## src/rtl/mem_step_4_ctrl.sv

```systemverilog
// mem_step_4_ctrl: memory-access stage (step 4) of the multi-cycle CPU.
// Issues data-memory reads/writes over a req/ack handshake, captures load
// data and hands the opcode to step 5 (which selects load_data for lw).
// Optional build macro MEM_STEP_4_SUBWORD_EN adds byte/half loads and stores
// (lb, lbu, lh, lhu, sb, sh) with per-lane byte enables and extraction.
//
// state | meaning
// IDLE  | waiting for start; decodes opcode and alignment
// WAIT  | dmem_req held high until ack or timeout
// DONE  | done pulse for one cycle, then back to IDLE
module mem_step_4_ctrl #(
    parameter int unsigned TIMEOUT_CYCLES = 16,
    parameter int unsigned ADDR_W         = 32
) (
    input  logic              clk,
    input  logic              rst,
    input  logic              start,
    input  logic [5:0]        opcode_step_4,
    input  logic [ADDR_W-1:0] alu_result,
    input  logic [31:0]       store_data,
    output logic              dmem_req,
    output logic              dmem_we,
    output logic [ADDR_W-1:0] dmem_addr,
    output logic [31:0]       dmem_wdata,
    output logic [3:0]        dmem_be,
    input  logic              dmem_ack,
    input  logic [31:0]       dmem_rdata,
    output logic [31:0]       load_data,
    output logic [5:0]        opcode_step_5,
    output logic              done,
    output logic              err_misalign,
    output logic              err_timeout
);

    localparam logic [5:0] OP_LW  = 6'b100011;
    localparam logic [5:0] OP_SW  = 6'b101011;
`ifdef MEM_STEP_4_SUBWORD_EN
    localparam logic [5:0] OP_LB  = 6'b100000;
    localparam logic [5:0] OP_LBU = 6'b100100;
    localparam logic [5:0] OP_LH  = 6'b100001;
    localparam logic [5:0] OP_LHU = 6'b100101;
    localparam logic [5:0] OP_SB  = 6'b101000;
    localparam logic [5:0] OP_SH  = 6'b101001;
`endif

    localparam logic [1:0] SZ_BYTE = 2'd0;
    localparam logic [1:0] SZ_HALF = 2'd1;
    localparam logic [1:0] SZ_WORD = 2'd2;

    localparam logic [7:0] CNT_LAST = 8'(TIMEOUT_CYCLES - 1);

    typedef enum logic [1:0] {S_IDLE, S_WAIT, S_DONE} state_t;

    state_t      state_q;
    logic [7:0]  cnt_q;
    logic [5:0]  op_q;
    logic [1:0]  ofs_q;
    logic [1:0]  size_q;
    logic        sx_q;

    logic        dec_mem;
    logic        dec_we;
    logic        dec_sx;
    logic        dec_mis;
    logic [1:0]  dec_size;
    logic [3:0]  dec_be;
    logic [31:0] dec_wdata;

    // Picks the addressed lane out of the read word and extends it.
    function automatic logic [31:0] lane_extract(input logic [31:0] d,
                                                 input logic [1:0]  ofs,
                                                 input logic [1:0]  sz,
                                                 input logic        sx);
        logic [7:0]  b;
        logic [15:0] h;
        case (ofs)
            2'd0:    b = d[7:0];
            2'd1:    b = d[15:8];
            2'd2:    b = d[23:16];
            default: b = d[31:24];
        endcase
        h = ofs[1] ? d[31:16] : d[15:0];
        case (sz)
            SZ_BYTE: lane_extract = {{24{sx & b[7]}}, b};
            SZ_HALF: lane_extract = {{16{sx & h[15]}}, h};
            default: lane_extract = d;
        endcase
    endfunction

    // Opcode decode: memory-op class, access size, alignment, lanes.
    always_comb begin
        dec_mem  = 1'b0;
        dec_we   = 1'b0;
        dec_sx   = 1'b0;
        dec_size = SZ_WORD;
        case (opcode_step_4)
            OP_LW:  dec_mem = 1'b1;
            OP_SW:  begin dec_mem = 1'b1; dec_we = 1'b1; end
`ifdef MEM_STEP_4_SUBWORD_EN
            OP_LB:  begin dec_mem = 1'b1; dec_size = SZ_BYTE; dec_sx = 1'b1; end
            OP_LBU: begin dec_mem = 1'b1; dec_size = SZ_BYTE; end
            OP_LH:  begin dec_mem = 1'b1; dec_size = SZ_HALF; dec_sx = 1'b1; end
            OP_LHU: begin dec_mem = 1'b1; dec_size = SZ_HALF; end
            OP_SB:  begin dec_mem = 1'b1; dec_size = SZ_BYTE; dec_we = 1'b1; end
            OP_SH:  begin dec_mem = 1'b1; dec_size = SZ_HALF; dec_we = 1'b1; end
`endif
            default: ;
        endcase
        case (dec_size)
            SZ_BYTE: begin
                dec_mis   = 1'b0;
                dec_be    = 4'b0001 << alu_result[1:0];
                dec_wdata = {4{store_data[7:0]}};
            end
            SZ_HALF: begin
                dec_mis   = dec_mem & alu_result[0];
                dec_be    = alu_result[1] ? 4'b1100 : 4'b0011;
                dec_wdata = {2{store_data[15:0]}};
            end
            default: begin
                dec_mis   = dec_mem & (|alu_result[1:0]);
                dec_be    = 4'b1111;
                dec_wdata = store_data;
            end
        endcase
    end

    // Controller FSM with all outputs registered.
    always_ff @(posedge clk or posedge rst) begin
        if (rst) begin
            state_q       <= S_IDLE;
            cnt_q         <= '0;
            op_q          <= '0;
            ofs_q         <= '0;
            size_q        <= SZ_WORD;
            sx_q          <= 1'b0;
            dmem_req      <= 1'b0;
            dmem_we       <= 1'b0;
            dmem_addr     <= '0;
            dmem_wdata    <= '0;
            dmem_be       <= '0;
            load_data     <= '0;
            opcode_step_5 <= '0;
            done          <= 1'b0;
            err_misalign  <= 1'b0;
            err_timeout   <= 1'b0;
        end else begin
            done <= 1'b0;
            case (state_q)
                S_IDLE: begin
                    if (start) begin
                        if (dec_mem && !dec_mis) begin
                            dmem_req   <= 1'b1;
                            dmem_we    <= dec_we;
                            dmem_addr  <= {alu_result[ADDR_W-1:2], 2'b00};
                            dmem_wdata <= dec_wdata;
                            dmem_be    <= dec_be;
                            op_q       <= opcode_step_4;
                            ofs_q      <= alu_result[1:0];
                            size_q     <= dec_size;
                            sx_q       <= dec_sx;
                            cnt_q      <= '0;
                            state_q    <= S_WAIT;
                        end else begin
                            if (dec_mem) begin
                                err_misalign <= 1'b1;
                                load_data    <= '0;
                            end
                            opcode_step_5 <= opcode_step_4;
                            done          <= 1'b1;
                            state_q       <= S_DONE;
                        end
                    end
                end
                S_WAIT: begin
                    if (dmem_ack) begin
                        if (!dmem_we) begin
                            load_data <= lane_extract(dmem_rdata, ofs_q, size_q, sx_q);
                        end
                        dmem_req      <= 1'b0;
                        cnt_q         <= '0;
                        opcode_step_5 <= op_q;
                        done          <= 1'b1;
                        state_q       <= S_DONE;
                    end else if (cnt_q == CNT_LAST) begin
                        err_timeout   <= 1'b1;
                        load_data     <= '0;
                        dmem_req      <= 1'b0;
                        cnt_q         <= '0;
                        opcode_step_5 <= op_q;
                        done          <= 1'b1;
                        state_q       <= S_DONE;
                    end else begin
                        cnt_q <= cnt_q + 8'd1;
                    end
                end
                default: begin
                    state_q <= S_IDLE;
                end
            endcase
        end
    end

endmodule

```

## config.mk

```make
export PLATFORM = ihp-sg13g2
export DESIGN_NAME = mem_step_4_ctrl
export DESIGN_NICKNAME = d
export VERILOG_FILES = /design/src/rtl/mem_step_4_ctrl.sv
export SDC_FILE = /design/constraint.sdc
export NUM_CORES = 1
export LEC_CHECK = 0
export ABC_AREA = 1
export BUFFER_PORTS_ARGS = -buffer_cell sg13g2_buf_2
export CAP_MARGIN = 20
export CORE_MARGIN = 20
export CORE_UTILIZATION = 30
export DETAILED_ROUTE_END_ITERATION = 10
export PLACE_DENSITY = 0.63
export SYNTH_ARGS = -nofsm -noshare
export SYNTH_HDL_FRONTEND = slang
export SYNTH_SLANG_ARGS = --single-unit
```

## constraint.sdc

```tcl
create_clock -name clk -period 4.4 [get_ports clk]
set_input_delay 0.22 -clock clk [delete_from_list [all_inputs] [get_ports clk]]
set_output_delay 0.22 -clock clk [all_outputs]
set_load 0.01 [all_outputs]
```

## ihp-sg13g2_excerpts/config.mk

```make
# From ihp-sg13g2/config.mk (excerpt)
# A value set with ?= is a default, which the design's own settings replace.
export DONT_USE_CELLS += \
sg13g2_lgcp_1 \
sg13g2_sighold \
sg13g2_slgcp_1 \
sg13g2_dfrbp_2
export IO_PLACER_V ?= Metal2
export IO_PLACER_H ?= Metal3
export MIN_ROUTING_LAYER    ?= Metal2
export MAX_ROUTING_LAYER    ?= Metal5
```

## ihp-sg13g2_excerpts/tech.lef

```lef
# From ihp-sg13g2/lef/sg13g2_tech.lef (excerpt)
LAYER Metal2
  TYPE ROUTING ;
  DIRECTION VERTICAL ;
  PITCH 0.48 ;
  WIDTH 0.20 ;
END Metal2
LAYER Metal3
  TYPE ROUTING ;
  DIRECTION HORIZONTAL ;
  PITCH 0.42 ;
  WIDTH 0.20 ;
END Metal3
LAYER Metal4
  TYPE ROUTING ;
  DIRECTION VERTICAL ;
  PITCH 0.48 ;
  WIDTH 0.20 ;
END Metal4
LAYER Metal5
  TYPE ROUTING ;
  DIRECTION HORIZONTAL ;
  PITCH 0.42 ;
  WIDTH 0.20 ;
END Metal5
# From ihp-sg13g2/lef/sg13g2_stdcell.lef (excerpt)
SITE CoreSite
  CLASS CORE ;
  SIZE 0.48 BY 3.78 ;
END CoreSite
```

## ihp-sg13g2_excerpts/setRC.tcl

```tcl
# From ihp-sg13g2/setRC.tcl (excerpt)
# Resistance in kohm and capacitance in pF, per um of wire. Final timing uses extracted values instead.
set_layer_rc -layer Metal2 -resistance 2.53519E-03 -capacitance 1.69121E-04
set_layer_rc -layer Metal3 -resistance 1.54329E-03 -capacitance 1.82832E-04
set_layer_rc -layer Metal4 -resistance 6.31424E-04 -capacitance 1.66454E-04
set_layer_rc -layer Metal5 -resistance 6.84051E-04 -capacitance 8.57431E-05
set_wire_rc -signal -resistance 2.07259E-03 -capacitance 1.73072E-04
set_wire_rc -clock -resistance 2.48603E-03 -capacitance 1.44812E-04
```

## ihp-sg13g2_excerpts/cells.lib

```liberty
/* Excerpt of the cell library that the flow read, with its values unchanged. It holds, for a
   selection of cell families, the type with the most instances after synthesis (run 1). Some cells
   of the worst setup path after synthesis (run 1) are included. Some of that path's arcs have their
   delay table, in full. Everything else is left out. */
/* ihp-sg13g2/lib/sg13g2_stdcell_typ_1p20V_25C.lib */
library (sg13g2_stdcell_typ_1p20V_25C) {
  delay_model : table_lookup;
  capacitive_load_unit (1,pf);
  leakage_power_unit : "1pW";
  time_unit : "1ns";
  voltage_unit : "1V";
  nom_temperature : 25;
  nom_voltage : 1.2;
  operating_conditions (sg13g2_stdcell_typ_1p20V_25C) {
    process : 1;
    temperature : 25;
    voltage : 1.2;
  }
  lu_table_template (TIMING_DELAY_7x7ds1) {
    variable_1 : input_net_transition;
    variable_2 : total_output_net_capacitance;
  }
  cell (sg13g2_buf_8) {
    area : 23.5872;
    pin (X) {
      direction : "output";
      function : "A";
      timing () {
        related_pin : "A";
        timing_sense : positive_unate;
        timing_type : combinational;
        cell_rise (TIMING_DELAY_7x7ds1) {
          index_1 ("0.0186, 0.0966, 0.174, 0.3294, 0.6408, 1.263, 2.5074");
          index_2 ("0.001, 0.1872, 0.312, 0.5184, 0.864, 1.44, 2.4");
          values ( \
            "0.0558704, 0.128711, 0.172578, 0.244419, 0.365035, 0.565099, 0.898737", \
            "0.0936785, 0.167695, 0.211413, 0.283443, 0.403843, 0.604508, 0.938082", \
            "0.118276, 0.194256, 0.23788, 0.309986, 0.430223, 0.630608, 0.964049", \
            "0.153844, 0.234287, 0.277558, 0.348997, 0.468887, 0.668695, 1.00243", \
            "0.202884, 0.292883, 0.335451, 0.406911, 0.526009, 0.725633, 1.05896", \
            "0.269509, 0.377137, 0.419155, 0.489546, 0.608051, 0.806617, 1.13888", \
            "0.359444, 0.487487, 0.536873, 0.606497, 0.725066, 0.923544, 1.25452" \
          );
        }
      }
    }
    pin (A) {
      direction : "input";
      capacitance : 0.00856578;
    }
  }
  cell (sg13g2_dfrbpq_1) {
    area : 48.9888;
    cell_leakage_power : 510.516;
    pin (Q) {
      direction : "output";
      function : "IQ";
    }
    pin (CLK) {
      direction : "input";
      capacitance : 0.00276968;
    }
    pin (D) {
      direction : "input";
      capacitance : 0.00141962;
    }
    pin (RESET_B) {
      direction : "input";
      capacitance : 0.00508666;
    }
    ff (IQ,IQN) {
      clear : "RESET_B'";
      clocked_on : "CLK";
      next_state : "D";
    }
  }
  cell (sg13g2_mux2_1) {
    area : 18.144;
    cell_leakage_power : 246.339;
    pin (X) {
      direction : "output";
      function : "(!S*A0)+(S*A1)";
    }
    pin (A0) {
      direction : "input";
      capacitance : 0.00278055;
    }
    pin (A1) {
      direction : "input";
      capacitance : 0.00288461;
    }
    pin (S) {
      direction : "input";
      capacitance : 0.00505031;
    }
  }
  cell (sg13g2_nand2_2) {
    area : 10.8864;
    cell_leakage_power : 160.595;
    pin (Y) {
      direction : "output";
      function : "!(A*B)";
      timing () {
        related_pin : "A";
        timing_sense : negative_unate;
        timing_type : combinational;
        cell_fall (TIMING_DELAY_7x7ds1) {
          index_1 ("0.0186, 0.0966, 0.174, 0.3294, 0.6408, 1.263, 2.5074");
          index_2 ("0.001, 0.0468, 0.078, 0.1296, 0.216, 0.36, 0.6");
          values ( \
            "0.027759, 0.128487, 0.194985, 0.3049, 0.488909, 0.795165, 1.30555", \
            "0.0486642, 0.169885, 0.237191, 0.347275, 0.531201, 0.837848, 1.34838", \
            "0.0604594, 0.205843, 0.277278, 0.388975, 0.572965, 0.879277, 1.39052", \
            "0.0763355, 0.262417, 0.345925, 0.467489, 0.655471, 0.962134, 1.4726", \
            "0.099341, 0.346731, 0.452737, 0.598365, 0.809961, 1.12933, 1.64114", \
            "0.131764, 0.467953, 0.607116, 0.796369, 1.05556, 1.42464, 1.97195", \
            "0.178595, 0.631576, 0.82412, 1.07624, 1.41814, 1.88283, 2.53313" \
          );
        }
      }
    }
    pin (A) {
      direction : "input";
      capacitance : 0.00559162;
    }
    pin (B) {
      direction : "input";
      capacitance : 0.00571313;
    }
  }
  cell (sg13g2_nor2b_1) {
    area : 9.072;
    cell_leakage_power : 130.258;
    pin (Y) {
      direction : "output";
      function : "!(A+!B_N)";
    }
    pin (A) {
      direction : "input";
      capacitance : 0.00292348;
    }
    pin (B_N) {
      direction : "input";
      capacitance : 0.00226593;
    }
  }
  cell (sg13g2_nor3_2) {
    area : 16.3296;
    pin (Y) {
      direction : "output";
      function : "!(A+B+C)";
      timing () {
        related_pin : "C";
        timing_sense : negative_unate;
        timing_type : combinational;
        cell_rise (TIMING_DELAY_7x7ds1) {
          index_1 ("0.0186, 0.0966, 0.174, 0.3294, 0.6408, 1.263, 2.5074");
          index_2 ("0.001, 0.0468, 0.078, 0.1296, 0.216, 0.36, 0.6");
          values ( \
            "0.0462979, 0.253526, 0.390759, 0.617562, 0.997037, 1.62928, 2.68308", \
            "0.0695274, 0.282839, 0.420789, 0.648393, 1.02916, 1.66096, 2.71514", \
            "0.0837911, 0.313448, 0.451341, 0.678827, 1.05892, 1.69223, 2.74592", \
            "0.103388, 0.372808, 0.514885, 0.74282, 1.1224, 1.75539, 2.80949", \
            "0.131708, 0.469908, 0.631673, 0.872589, 1.25616, 1.88833, 2.94145", \
            "0.171893, 0.606864, 0.806901, 1.08925, 1.50625, 2.1514, 3.20189", \
            "0.229713, 0.794729, 1.05377, 1.40776, 1.91268, 2.63493, 3.73142" \
          );
        }
      }
    }
    pin (A) {
      direction : "input";
      capacitance : 0.00575969;
    }
    pin (B) {
      direction : "input";
      capacitance : 0.0057518;
    }
    pin (C) {
      direction : "input";
      capacitance : 0.00557185;
    }
  }
}
```

Yosys cells after proc, flatten, opt, wreduce, memory -nomap -nowiden
Index checks and enable logic that the tools add are counted.
W data, S select, Z words.

word-level totals
  bits in registers = 122
  bits of input ports = 106

operators by class
  add/subtract/negate cells = 1
  equality and inequality tests = 10
  muxes and demuxes = 34
  bitwise logic cells = 3
  reductions and logical operators = 14

operators by type and width
  operator               number
  $mux W32               6
  $pmux W32 S2           1
  $mux W8                4
  $mux W6                4
  $pmux W8 S2            1
  $eq A6 B6 Y1 const B   2
  $pmux W6 S2            1
  $reduce_and A4 Y1      3
  $mux W1                10
  $reduce_and A3 Y1      3
  $add A8 B1 Y8 const B  1
  $eq A8 B4 Y1 const B   1
  $mux W2                4
  $ne A2 B2 Y1 const B   4
  $ne A3 B3 Y1 const B   2
  $reduce_and A6 Y1      1
  $pmux W1 S2            2
  $pmux W2 S2            1
  $reduce_or A2 Y1       2
  $eq A2 B1 Y1 const B   1
  $logic_not A2 Y1       1
  $not A1 Y1             2
  $reduce_and A2 Y1      1
  $reduce_bool A2 Y1     1
  other kinds (3)        3

Depth between registers and ports, before layout
Gate-level depths: netlist (run 1).

  word-level depth = 9
  mapped depth = 12
  gate-level depth less buffers = 10

Worst setup path after synthesis (run 1)
OpenSTA, ideal clock, no wires.

  path type = reg2reg
  start point = register cnt_q[0]
  end point = register load_data[0]
  data arrival time = 1.004 ns
  required time = 4.282 ns
  path slack = 3.278 ns
  stages on the path, launching flop included = 12
  path buffers = 2
  path through = dfrbpq_1 > nand2_2 > nor3_2 > nand2_2 > nand2_2 > nand2_2 > nor2_2 > buf_8 > nand2_2 > buf_8 > nand2_2 > nand2_2

between the ends
  longest elaborated chain between the ends = 3

RTL lines
  item                         line  RTL
  start, declared              55    logic [7:0] cnt_q;
  start signal, assigned       194   cnt_q <= cnt_q + 8'd1;
  $eq A8 B4 Y1                 185   end else if (cnt_q == CNT_LAST) begin
  $ne A3 B3 Y1 (no line)       n/a
  $reduce_and A6 Y1 (no line)  n/a
  end signal, assigned         178   load_data <= lane_extract(dmem_rdata, ofs_q, size_q, sx_q);
  end, declared                28    output logic [31:0] load_data,

No other way between the ends.
A chain may end at the register's enable or synchronous reset.

Final worst setup path (run 1)
  start point = register state_q[0]
  end point = register dmem_wdata[5]

between the ends
  longest elaborated chain between the ends = 2

RTL lines
  item                         line  RTL
  start, declared              54    state_t state_q;
  start signal, assigned       131   state_q <= S_IDLE;
  start signal, assigned       163   state_q <= S_WAIT;
  start signal, assigned       171   state_q <= S_DONE;
  $logic_not A2 Y1             149   case (state_q)
  $reduce_and A3 Y1 (no line)  n/a
  end signal, assigned         156   dmem_wdata <= dec_wdata;
  end, declared                24    output logic [31:0] dmem_wdata,

No other way between the ends.

The excerpt's cells in the synthesized netlist (run 1)
instances and area
  cell type         number  total area (µm²)
  dfrbpq_1          122     5976.6
  nand2_2           66      718.5
  mux2_1            62      1124.9
  nor2b_1           33      299.4
  buf_8             7       165.1
  nor3_2            1       16.3
  other types (18)  171     1388.0
  all cells         462     9688.9

Worst setup path after synthesis (run 1), arc by arc
OpenSTA, ideal clock, no wires.

start of the path
  path type = reg2reg
  launch clock arrival = 0.0000 ns

arcs
  cell type  pins      edges         input transition (ns)  fanout  load (pF)  arc delay (ns)
  dfrbpq_1   CLK -> Q  rise -> rise  0.0000                 5       0.0208     0.2050
  nand2_2    A -> Y    rise -> fall  0.0932                 2       0.0082     0.0666
  nor3_2     C -> Y    fall -> rise  0.0496                 3       0.0143     0.1162
  nand2_2    A -> Y    rise -> fall  0.1276                 2       0.0086     0.0753
  nand2_2    A -> Y    fall -> rise  0.0563                 3       0.0122     0.0485
  nand2_2    A -> Y    rise -> fall  0.0426                 3       0.0105     0.0564
  nor2_2     B -> Y    fall -> rise  0.0473                 1       0.0087     0.0638
  buf_8      A -> X    rise -> rise  0.0583                 10      0.0309     0.0869
  nand2_2    A -> Y    rise -> fall  0.0305                 5       0.0310     0.0989
  buf_8      A -> X    fall -> fall  0.1029                 10      0.0550     0.1216
  nand2_2    A -> Y    fall -> rise  0.0384                 1       0.0057     0.0326
  nand2_2    A -> Y    rise -> fall  0.0321                 1       0.0014     0.0324

at the end point
  data arrival time = 1.0041 ns
  required time = 4.2818 ns
  path slack = 3.2777 ns

==> results of run 1 <==
logic make-up (layout without fill, tap and decap cells):
family,after synthesis,in the layout
multiplexers,62,62
other,1,2
AND/OR/NAND/NOR,197,197
flip-flops,122,122
AO/OA/AOI/OAI,28,28
buffers and inverters,50,348
XOR/XNOR,2,2
worst min path at each step:
stage                               from             to
after global routing      alu_result[14]  dmem_addr[14]
after global placement           op_q[2]        op_q[2]
after detailed placement         op_q[2]        op_q[2]
after floorplan                  op_q[2]        op_q[2]
final                     alu_result[14]  dmem_addr[14]
after CTS                  alu_result[8]   dmem_addr[8]
area by class of cell:
cell class | instances | area share, %
Clock buffer | 49 | 11.30
Clock inverter | 6 | 0.2453
Inverter | 21 | 0.8721
Multi-Input combinational cell | 289 | 24.38
Sequential cell | 122 | 44.88
Tie cell | 2 | 0.1090
Timing Repair Buffer | 272 | 18.22
cells in the mapped netlist:
library cell,n
sg13g2_buf_1,12
sg13g2_a21o_1,1
sg13g2_nand2b_1,5
sg13g2_nand2_1,30
sg13g2_o21ai_1,14
sg13g2_nand4_1,1
sg13g2_buf_8,7
sg13g2_nor2b_1,33
sg13g2_tielo,1
sg13g2_inv_1,20
sg13g2_nor3_2,1
sg13g2_nor2_1,20
sg13g2_inv_2,1
sg13g2_nor4_1,1
sg13g2_a21oi_1,12
sg13g2_nand2_2,66
sg13g2_nor2_2,3
sg13g2_xnor2_1,2
sg13g2_nand3_1,36
sg13g2_dfrbpq_1,122
sg13g2_nor3_1,1
sg13g2_buf_2,10
sg13g2_a22oi_1,1
sg13g2_mux2_1,62
per-stage QoR:
step           hold slack, ns  std cells  setup WS (ns)
6_report              0.04013        761          2.616
2_1_floorplan          0.2533        463          1.883
5_1_grt             0.0002172        761          2.507
3_5_place_dp           0.2667        699          2.450
3_3_place_gp           0.2669        699          2.502
4_1_cts               0.01922        754          2.605
critical path, delay by kind of cell, from the launching register on:
family,cells,cell delay [ns]
buf+inv,3,0.71
simple gates,3,0.56
flops,1,0.19
mux,1,0.21
power groups by stage:
stage | registers, mW | logic, mW | clock network (mW)
finish | 1.66 | 0.360 | 1.51
detailed placement | 1.67 | 0.360 | 0
floorplan | 1.69 | 0.201 | 0
global route | 1.66 | 0.393 | 1.59
global placement | 1.67 | 0.357 | 0
CTS | 1.66 | 0.359 | 1.53
layer usage:
metal	vias to the layer above	share of wire, %	global-route usage, %
Metal1	2207	-	-
Metal4	0	0.52	0
Metal5	-	0	0
Metal2	1834	51	14.23
Metal3	24	48	10.72
registers in the layout, summed over array words and instances, names as in the netlist:
register / count
cnt_q: 8
dmem_addr: 30
dmem_be: 1
dmem_req: 1
dmem_wdata: 32
dmem_we: 1
done: 1
err_misalign: 1
err_timeout: 1
load_data: 32
op_q: 6
opcode_step_5: 6
state_q: 2
cells in the final DEF, fill, tap and decap left out, types with 2 or more instances in the layout:
master / n
sg13g2_nor2_1: 20
sg13g2_buf_16: 16
sg13g2_dfrbpq_1: 122
sg13g2_nor2b_1: 33
sg13g2_nand2_2: 66
sg13g2_buf_2: 214
sg13g2_mux2_1: 62
sg13g2_tielo: 2
sg13g2_a21oi_1: 12
sg13g2_buf_1: 51
sg13g2_nor2_2: 3
sg13g2_inv_1: 26
sg13g2_buf_8: 33
sg13g2_nand3_1: 36
sg13g2_dlygate4sd3_1: 7
sg13g2_nand2b_1: 5
sg13g2_xnor2_1: 2
sg13g2_o21ai_1: 14
sg13g2_nand2_1: 30
==> impl_metrics.csv, run 1 <==
group,metric,value,unit
min_path,hold_class,"in2reg",
power_and_ir_drop,combPwrFrac,10.2,%
die,dieHeight,219.7,um
sta,hold_viol_final,0,
synth,synth.yosys.seq_area_share,61.69,%
power_and_ir_drop,p_seq_share,47.0,%
setup_path,rr_startpoint,"state_q[0]",
die,initial_utilization,31.04,%
setup_path,critPathCaptureType,"flop",
clock_network,postCtsSetupRepairBufs,0,
clock_network,clock_sinks,122,
synth,synth_comb_area_leader,"simple AND/OR/NAND/NOR gates",
synth,syn_area,9689,um2
route,metal4_wire_length,117,um
power_and_ir_drop,power.net_switching,0.6766,mW
route,ant_nets,0,
layout,nets,863,
setup_path,path_class,"reg2reg",
outcome,outcome,"finished, violations left",
sta,drv_slew,0,
grt,gr-total-overflow,0,
synth,synth.top_cells.by_area,"sg13g2_dfrbpq_1, sg13g2_mux2_1, sg13g2_nand2_2",
setup_path,critical_path.reg2reg.endpoint,"dmem_wdata[5]",
placed_design,port_buffers,214,
die,well_tap_count,0,
synth,synthDistinctLibCells,24,
sta,unrepaired_setup_endpoints_after_global_routing,"false",
clock_network,cts-resized-gates,0,
synth,synthesis.area_per_instance,20.97,um2
synth,yosys.area_share.simple,18.91,%
power_and_ir_drop,sw_frac_of_total,19.19,%
synth,post-synth-top-area-fraction,61.69,%
layout,finish.instance_area,13320,um2
sta,maxSlewHeadroom,86.16,%
setup_path,required,4.65,ns
layout,antenna_cells,0,
grt,initial_antenna_violation_count,0,
setup_path,worstPathArrival,2.03,ns
layout,utilization,42.66,%
placed_design,detailed_place.area,11660,um2
synth,yosysTopAreaCell,"sg13g2_dfrbpq_1",
power_and_ir_drop,clock_power_share,42.8,%
setup_path,crit_end,"dmem_wdata[5]",
synth,muxShareOfSynthArea,11.61,%
power_and_ir_drop,static-leakage-power,1221,nW
die,num_io_pins,217,
clock_network,cts_root_buffer_type,"sg13g2_buf_8",
clock_network,cts.path.max_buffers,3,
clock_network,clk_pin_slew_worst_paths,0.02,ns
synth,synth-warning-count,1,
synth,post_synth_inst_count,462,
setup_path,crit_chain,"nor2_2 > nand4_1 > nor2_1 > buf_1 > buf_1 > buf_1 > mux2_1",
layout,area_delta_synth_final,37.43,%
layout,footprint_of_the_flip_flops_and_latches,5977,um2
grt,first_global_vias,4526,
placed_design,detailed_placer_s_ending_hpwl,18.07,mm
grt,largest_net_degree_at_the_start_of_global_routing,17,
layout,final_layout_size_suffix_gt1_share,43.89,%
power_and_ir_drop,internal_power,2.848,mW
layout,final.fill_count,1873,
setup_path,critical_path.max_stage_delay,0.28,ns
power_and_ir_drop,report.power.total,3.526,mW
setup_path,timing.critical_path.mode_cell,"sg13g2_buf_1",
placed_design,routabilityCongestion,0.5942,
route,routed_wire_length_per_instance,29.82,um
sta,max_fanout_violation_count,1,
sta,period_share,40.54,%
synth,ys_ff_latch,122,
outcome,violations_in_the_final_reports,"max-fanout violations",
sta,worst-slew-pin-transition,0.3471,ns
route,route.layer.metal2.wl,11.59,mm
route,firstDrtPassIters,4,
grt,globalRouteTotalUtil,6.150,%
sta,min_period,1.784,ns
sta,setup-violations-final,0,
clock_network,tritoncts.num_buffers,49,
route,wl_metal3,10.99,mm
setup_path,critical_path.max_fanout,8,
synth,synth-xor-area-share,0.2996,%
setup_path,setup.worst_path.start,"state_q[0]",
setup_path,cp_slowest_cell,"sg13g2_nor2_1",
sta,clock_skew,0.02212,ns
setup_path,r2r.worst_path.cells,7,
synth,complex_gate_fraction_of_the_synthesized_area,2.678,%
die,core_area,31210,um2
clock_network,clock_tree.htree_level_count,5,
power_and_ir_drop,max-vdd-ir-drop,6154,uV
sta,achievable-frequency,560.6,MHz
layout,multi_input_area,3246,um2
clock_network,cts_tree,"built",
route,drt-total-wl,22.70,mm
die,die_x,219.7,um
sta,tns,0,ns
min_path,worstHoldPathCells,2,
power_and_ir_drop,pwr_density_cell,264.8,nW/um2
route,route.vias.total,4065,
route,post_drt_via_cell_ratio,5.342,
flow_run,max_cap_violations,0,
die,floorplan.die_area,48270,um2
route,remaining_drc_errors,0,
setup_path,timing.reg2reg.setup_slack,2.62,ns
grt,grt_pass1_wl,32.48,mm
clock_network,clock_latency_reported_for_the_late_side_of_the_worst_skew_pair,0.38,ns
clock_network,cts_hold_bufs,0,
setup_path,worstSetupStartpointType,"flop",
die,std_cell_rows,46,
route,dr.first_iter.drc_count,122,
Note: power is estimated with default switching activity, not from simulation.
==> inputs of run 2 (changes only) <==
PLACE_DENSITY = 0.65   (was 0.63)
clock period = 1.57 ns   (was 4.4 ns; I/O delays follow)
==> run 2 against run 1 <==
Effect of this change:
- the flow still finishes with violations (max-fanout violations)
- worst setup slack lost 2.4 ns
- hold slack lost 0.022 ns
- total power grew to 2.9 times the previous value
- combinational power grew to 3.3 times the previous value
- critical path depth grew 4
- global-route usage grew 1.0 points
- register-to-register slack lost 2.4 ns
- critical path type unchanged
- largest cell class unchanged
==> impl_metrics.csv, run 2 (synthesis results as in run 1) <==
group,metric,value,unit
layout,utilization,47.95,%
clock_network,clock_sinks,122,
clock_network,cts.path.max_buffers,3,
layout,post_layout_nonfiller_instances,865,
route,firstDrtPassIters,4,
route,route.vias.total,4532,
grt,first_global_vias,5065,
outcome,outcome,"finished, violations left",
route,wl_metal3,11.38,mm
die,num_io_pins,217,
placed_design,routabilityCongestion,0.5941,
sta,max_fanout_violation_count,1,
clock_network,postCtsSetupRepairBufs,0,
die,std_cell_rows,46,
placed_design,port_buffers,214,
setup_path,worstSetupStartpointType,"flop",
sta,min_period,1.370,ns
layout,reg.largest.list,"dmem_wdata: 32 flops, load_data: 32 flops, dmem_addr: 30 flops",
layout,footprint_of_the_flip_flops_and_latches,5977,um2
clock_network,cts_root_buffer_type,"sg13g2_buf_8",
min_path,hold_class,"in2reg",
placed_design,placement.setup.worst_slack,0.2224,ns
sta,hold_viol_final,0,
layout,final.fill_count,1736,
route,highest-signal-layer,"Metal4",
setup_path,critical_path.max_fanout,8,
clock_network,clk_pin_slew_worst_paths,0.02,ns
power_and_ir_drop,max-vdd-ir-drop,14510,uV
placed_design,detailed_placer_s_ending_hpwl,18.01,mm
route,remaining_drc_errors,0,
route,post_drt_via_cell_ratio,5.239,
die,core_area,31210,um2
sta,timing.final.ws_setup,0.2004,ns
sta,maxSlewHeadroom,85.55,%
grt,largest_net_degree_at_the_start_of_global_routing,17,
clock_network,clock_latency_reported_for_the_late_side_of_the_worst_skew_pair,0.37,ns
placed_design,placedCellCount,710,
clock_network,cts_tree,"built",
sta,setup-violations-final,0,
sta,achievable-frequency,730.2,MHz
setup_path,timing.reg2reg.setup_slack,0.20,ns
route,dr.first_iter.drc_count,126,
layout,area_delta_synth_final,54.48,%
route,routed_wire_length_per_instance,29.92,um
layout,mostFrequentLayoutCells,"sg13g2_buf_2, sg13g2_dfrbpq_1, sg13g2_dlygate4sd3_1, sg13g2_nand2_2, sg13g2_mux2_1",
sta,drv_slew,0,
clock_network,tritoncts.num_buffers,49,
sta,unrepaired_setup_endpoints_after_global_routing,"false",
sta,period_share,87.23,%
route,metal4_wire_length,238,um
route,route.layer.metal2.wl,14.27,mm
die,well_tap_count,0,
grt,grt_pass1_wl,38.10,mm
sta,hold_slack,0.01855,ns
layout,multi_input_area,3246,um2
die,dieHeight,219.7,um
layout,mostFrequentLayoutCell,"sg13g2_buf_2",
outcome,violations_in_the_final_reports,"max-fanout violations",
clock_network,clock_tree.htree_level_count,5,
setup_path,worstPathArrival,1.62,ns
grt,gr-total-overflow,0,
die,floorplan.die_area,48270,um2
route,drt-total-wl,25.88,mm
layout,final_layout_size_suffix_gt1_share,39.77,%
layout,antenna_cells,0,
clock_network,cts-resized-gates,0,
setup_path,critPathCaptureType,"flop",
sta,tns,0,ns
sta,clock_skew,0.004275,ns
setup_path,required,1.82,ns
setup_path,path_class,"reg2reg",
flow_run,max_cap_violations,0,
sta,worst-slew-pin-transition,0.3624,ns
grt,initial_antenna_violation_count,0,
power_and_ir_drop,pwr_density_cell,673.3,nW/um2
grt,globalRouteTotalUtil,7.172,%
die,initial_utilization,31.04,%
route,ant_nets,0,
layout,nets,967,
die,die_x,219.7,um
power_and_ir_drop,static-leakage-power,1159,nW
## run 2: cell count changes in the layout (fill, tap and decap cells not counted), sizes merged
cell	before	now
dlygate4sd3	7	100
buf	314	325
## run 2: cell type report
class | count | share of cell area (%)
Clock buffer | 49 | 10.05
Clock inverter | 6 | 0.2182
Inverter | 21 | 0.7880
Multi-Input combinational cell | 289 | 21.69
Sequential cell | 122 | 39.93
Tie cell | 2 | 0.09698
Timing Repair Buffer | 376 | 27.23
## run 2: final timing paths
| path | startpoint | cells after the start | end |
|---|---|---|---|
| max | cnt_q[0] | 11 | load_data[11] |
| min | start | 5 | err_misalign |
| max reg2reg | cnt_q[0] | 11 | load_data[11] |
| min reg2reg | op_q[2] | 2 | op_q[2] |
| max in group asynchronous | rst | 4 | load_data[8] |
| min in group asynchronous | rst | 3 | dmem_addr[18] |
## run 2: metrics by stage
stage                     area (um2)  power (mW)
final                          14970       10.08
after floorplan                 9698       5.277
after detailed placement       11800       5.707
after global routing           14970       10.44
after CTS                      14970       10.13
after global placement         11800       5.701
## run 2: where the power goes
part	switching (mW)	internal [mW]
logic	0.642	0.540
registers	0.0902	4.56
clock network	1.22	3.03
total	1.95	8.12
## run 2: what timing repair did
action / in CTS / in global routing
hold buffers: 100 / 0
setup endpoints to repair: 0 / 0
hold endpoints to repair: 103 / 0
## run 2: routing by layer
layer,track usage [%],up-vias
Metal1,-,2413
Metal5,0,-
Metal4,0.1469,0
Metal3,11.22,32
Metal2,18.10,2087
## run 2: worst max-delay path, cell delays in order (launching register included)
cell             delay, ns
sg13g2_dfrbpq_1       0.23
sg13g2_nand2_2        0.08
sg13g2_nor3_2         0.14
sg13g2_nand2_2        0.09
sg13g2_nand2_2        0.05
sg13g2_nand2_2        0.06
sg13g2_nor2_2         0.07
sg13g2_buf_2          0.13
sg13g2_buf_1          0.10
sg13g2_buf_2          0.12
sg13g2_nand3_1        0.13
sg13g2_nand2_2        0.05
==> inputs of run 3 (changes only) <==
CTS_BUF_LIST = sg13g2_buf_4 sg13g2_buf_8   (was unset)
TNS_END_PERCENT = 10   (was unset)
==> run 3 against run 2 <==
Effect of this change:
- the flow still finishes with violations (max-fanout violations)
- worst setup slack got worse by 0.053 ns
- clock skew increased by 0.0013 ns
- register-to-register slack improved by 0.02 ns
- critical endpoint is now dmem_addr[10]
- highest routed layer unchanged
==> impl_metrics.csv, run 3 (synthesis results as in run 1) <==
group,metric,value,unit
outcome,outcome,"finished, violations left",
outcome,violations_in_the_final_reports,"max-fanout violations",
grt,largest_net_degree_at_the_start_of_global_routing,17,
power_and_ir_drop,max-vdd-ir-drop,7187,uV
clock_network,cts_tree,"built",
route,routed_wire_length_per_instance,29.51,um
min_path,hold_class,"in2reg",
clock_network,cts_root_buffer_type,"sg13g2_buf_8",
setup_path,critical_path.max_fanout,8,
layout,mostFrequentLayoutCells,"sg13g2_buf_2, sg13g2_dfrbpq_1, sg13g2_dlygate4sd3_1, sg13g2_nand2_2, sg13g2_mux2_1",
sta,max_fanout_violation_count,1,
sta,tns,0,ns
route,metal4_wire_length,372,um
die,num_io_pins,217,
sta,period_share,90.63,%
sta,setup-violations-final,0,
grt,gr-total-overflow,0,
route,wl_metal3,11.14,mm
setup_path,required,1.75,ns
sta,clock_skew,0.005582,ns
power_and_ir_drop,pwr_density_cell,649.4,nW/um2
sta,worst-slew-pin-transition,0.3561,ns
route,route.vias.total,4405,
grt,first_global_vias,4907,
layout,nets,934,
clock_network,clock_tree.htree_level_count,5,
layout,final.fill_count,1814,
sta,min_period,1.423,ns
die,dieHeight,219.7,um
clock_network,tritoncts.num_buffers,49,
route,dr.first_iter.drc_count,136,
layout,final_layout_size_suffix_gt1_share,41.35,%
clock_network,clock_sinks,122,
grt,grt_pass1_wl,36.10,mm
route,drt-total-wl,24.55,mm
setup_path,rr_startpoint,"cnt_q[0]",
placed_design,port_buffers,214,
clock_network,cts-resized-gates,0,
grt,initial_antenna_violation_count,0,
layout,mostFrequentLayoutCell,"sg13g2_buf_2",
die,die_x,219.7,um
placed_design,detailed_placer_s_ending_hpwl,18.01,mm
setup_path,crit_chain,"dlygate4sd3_1 > buf_2 > nor2_1 > nand4_1 > nor2_1 > buf_8 > buf_1 > buf_2 > mux2_1",
layout,utilization,45.11,%
setup_path,path_class,"in2reg",
setup_path,critical_path.max_stage_delay,0.39,ns
layout,area_delta_synth_final,45.32,%
setup_path,critPathCaptureType,"flop",
clock_network,clk_pin_slew_worst_paths,0.02,ns
sta,maxSlewHeadroom,85.80,%
route,route.layer.metal2.wl,13.04,mm
clock_network,clock_latency_reported_for_the_late_side_of_the_worst_skew_pair,0.30,ns
layout,reg.largest.list,"dmem_wdata: 32 flops, load_data: 32 flops, dmem_addr: 30 flops",
sta,unrepaired_setup_endpoints_after_global_routing,"false",
power_and_ir_drop,static-leakage-power,1189,nW
sta,timing.final.ws_setup,0.1471,ns
route,firstDrtPassIters,4,
placed_design,placedCellCount,710,
setup_path,cp_slowest_cell,"sg13g2_dlygate4sd3_1",
sta,drv_slew,0,
placed_design,placement.setup.worst_slack,0.2224,ns
placed_design,routabilityCongestion,0.5941,
setup_path,worstSetupStartpointType,"input pin",
clock_network,cts.path.max_buffers,3,
die,initial_utilization,31.04,%
sta,hold_viol_final,0,
layout,antenna_cells,0,
route,post_drt_via_cell_ratio,5.294,
route,ant_nets,0,
layout,post_layout_nonfiller_instances,832,
die,core_area,31210,um2
min_path,worst_hold_startpoint,"dmem_rdata[29]",
route,remaining_drc_errors,0,
die,well_tap_count,0,
flow_run,max_cap_violations,0,
die,std_cell_rows,46,
setup_path,worstPathArrival,1.60,ns
grt,globalRouteTotalUtil,6.798,%
sta,achievable-frequency,702.8,MHz
setup_path,setup.worst_path.start,"opcode_step_4[4]",
die,floorplan.die_area,48270,um2
run 3: cell count changes in the layout (fill, tap and decap cells not counted), sizes merged:
cell         change
dlygate4sd3     -33
run 3: per-stage QoR:
step | power [mW] | hold WS (ns) | area, um2
after floorplan | 5.277 | 0.1905 | 9698
after global placement | 5.701 | 0.2640 | 11800
after detailed placement | 5.707 | 0.2677 | 11800
after CTS | 9.205 | 0.005616 | 14080
after global routing | 9.502 | 0.002945 | 14080
final | 9.144 | 0.02310 | 14080
run 3: per-layer routing:
metal	GRT usage [%]	vias to the layer above	share of wire, %
Metal1	-	2349	-
Metal2	16.61	2009	53
Metal3	11.04	47	45
Metal4	0.1560	0	1.5
Metal5	0	-	0
run 3: layout make-up:
cell class              count  area [um2]  share of cell area [%]
tie cells                   2       14.52                  0.1031
multi-input cells         289        3246                   23.05
flip-flops and latches    122        5977                   42.45
inverters                  21       117.9                  0.8376
clock buffers              49        1156                   8.209
repair buffers            343        3536                   25.12
clock inverters             6       32.66                  0.2320
run 3: critical path: cells and delay by family:
family | cells | cell delay, ns
buffers and inverters | 5 | 0.88
multiplexers | 1 | 0.19
AND/OR/NAND/NOR | 3 | 0.47
run 3: power by group:
part           internal [mW]  switching, mW
combinational          0.497          0.628
clock                   2.29           1.08
sequential              4.56         0.0906
total                   7.34           1.80
run 3: path summary, 6_finish.rpt:
check	end	slack, ns	depth (start not counted)
hold reg to reg	op_q[2]	0.27	2
hold / removal	load_data[29]	0.02	4
setup / recovery	dmem_addr[10]	0.15	9
setup reg to reg	load_data[11]	0.22	11
max in group asynchronous	load_data[26]	0.96	4
min in group asynchronous	dmem_addr[18]	0.18	3
run 3: what timing repair did:
action	in CTS	in global routing
endpoints found under the hold margin	69	0
setup buffers	0	0
hold buffers	67	0
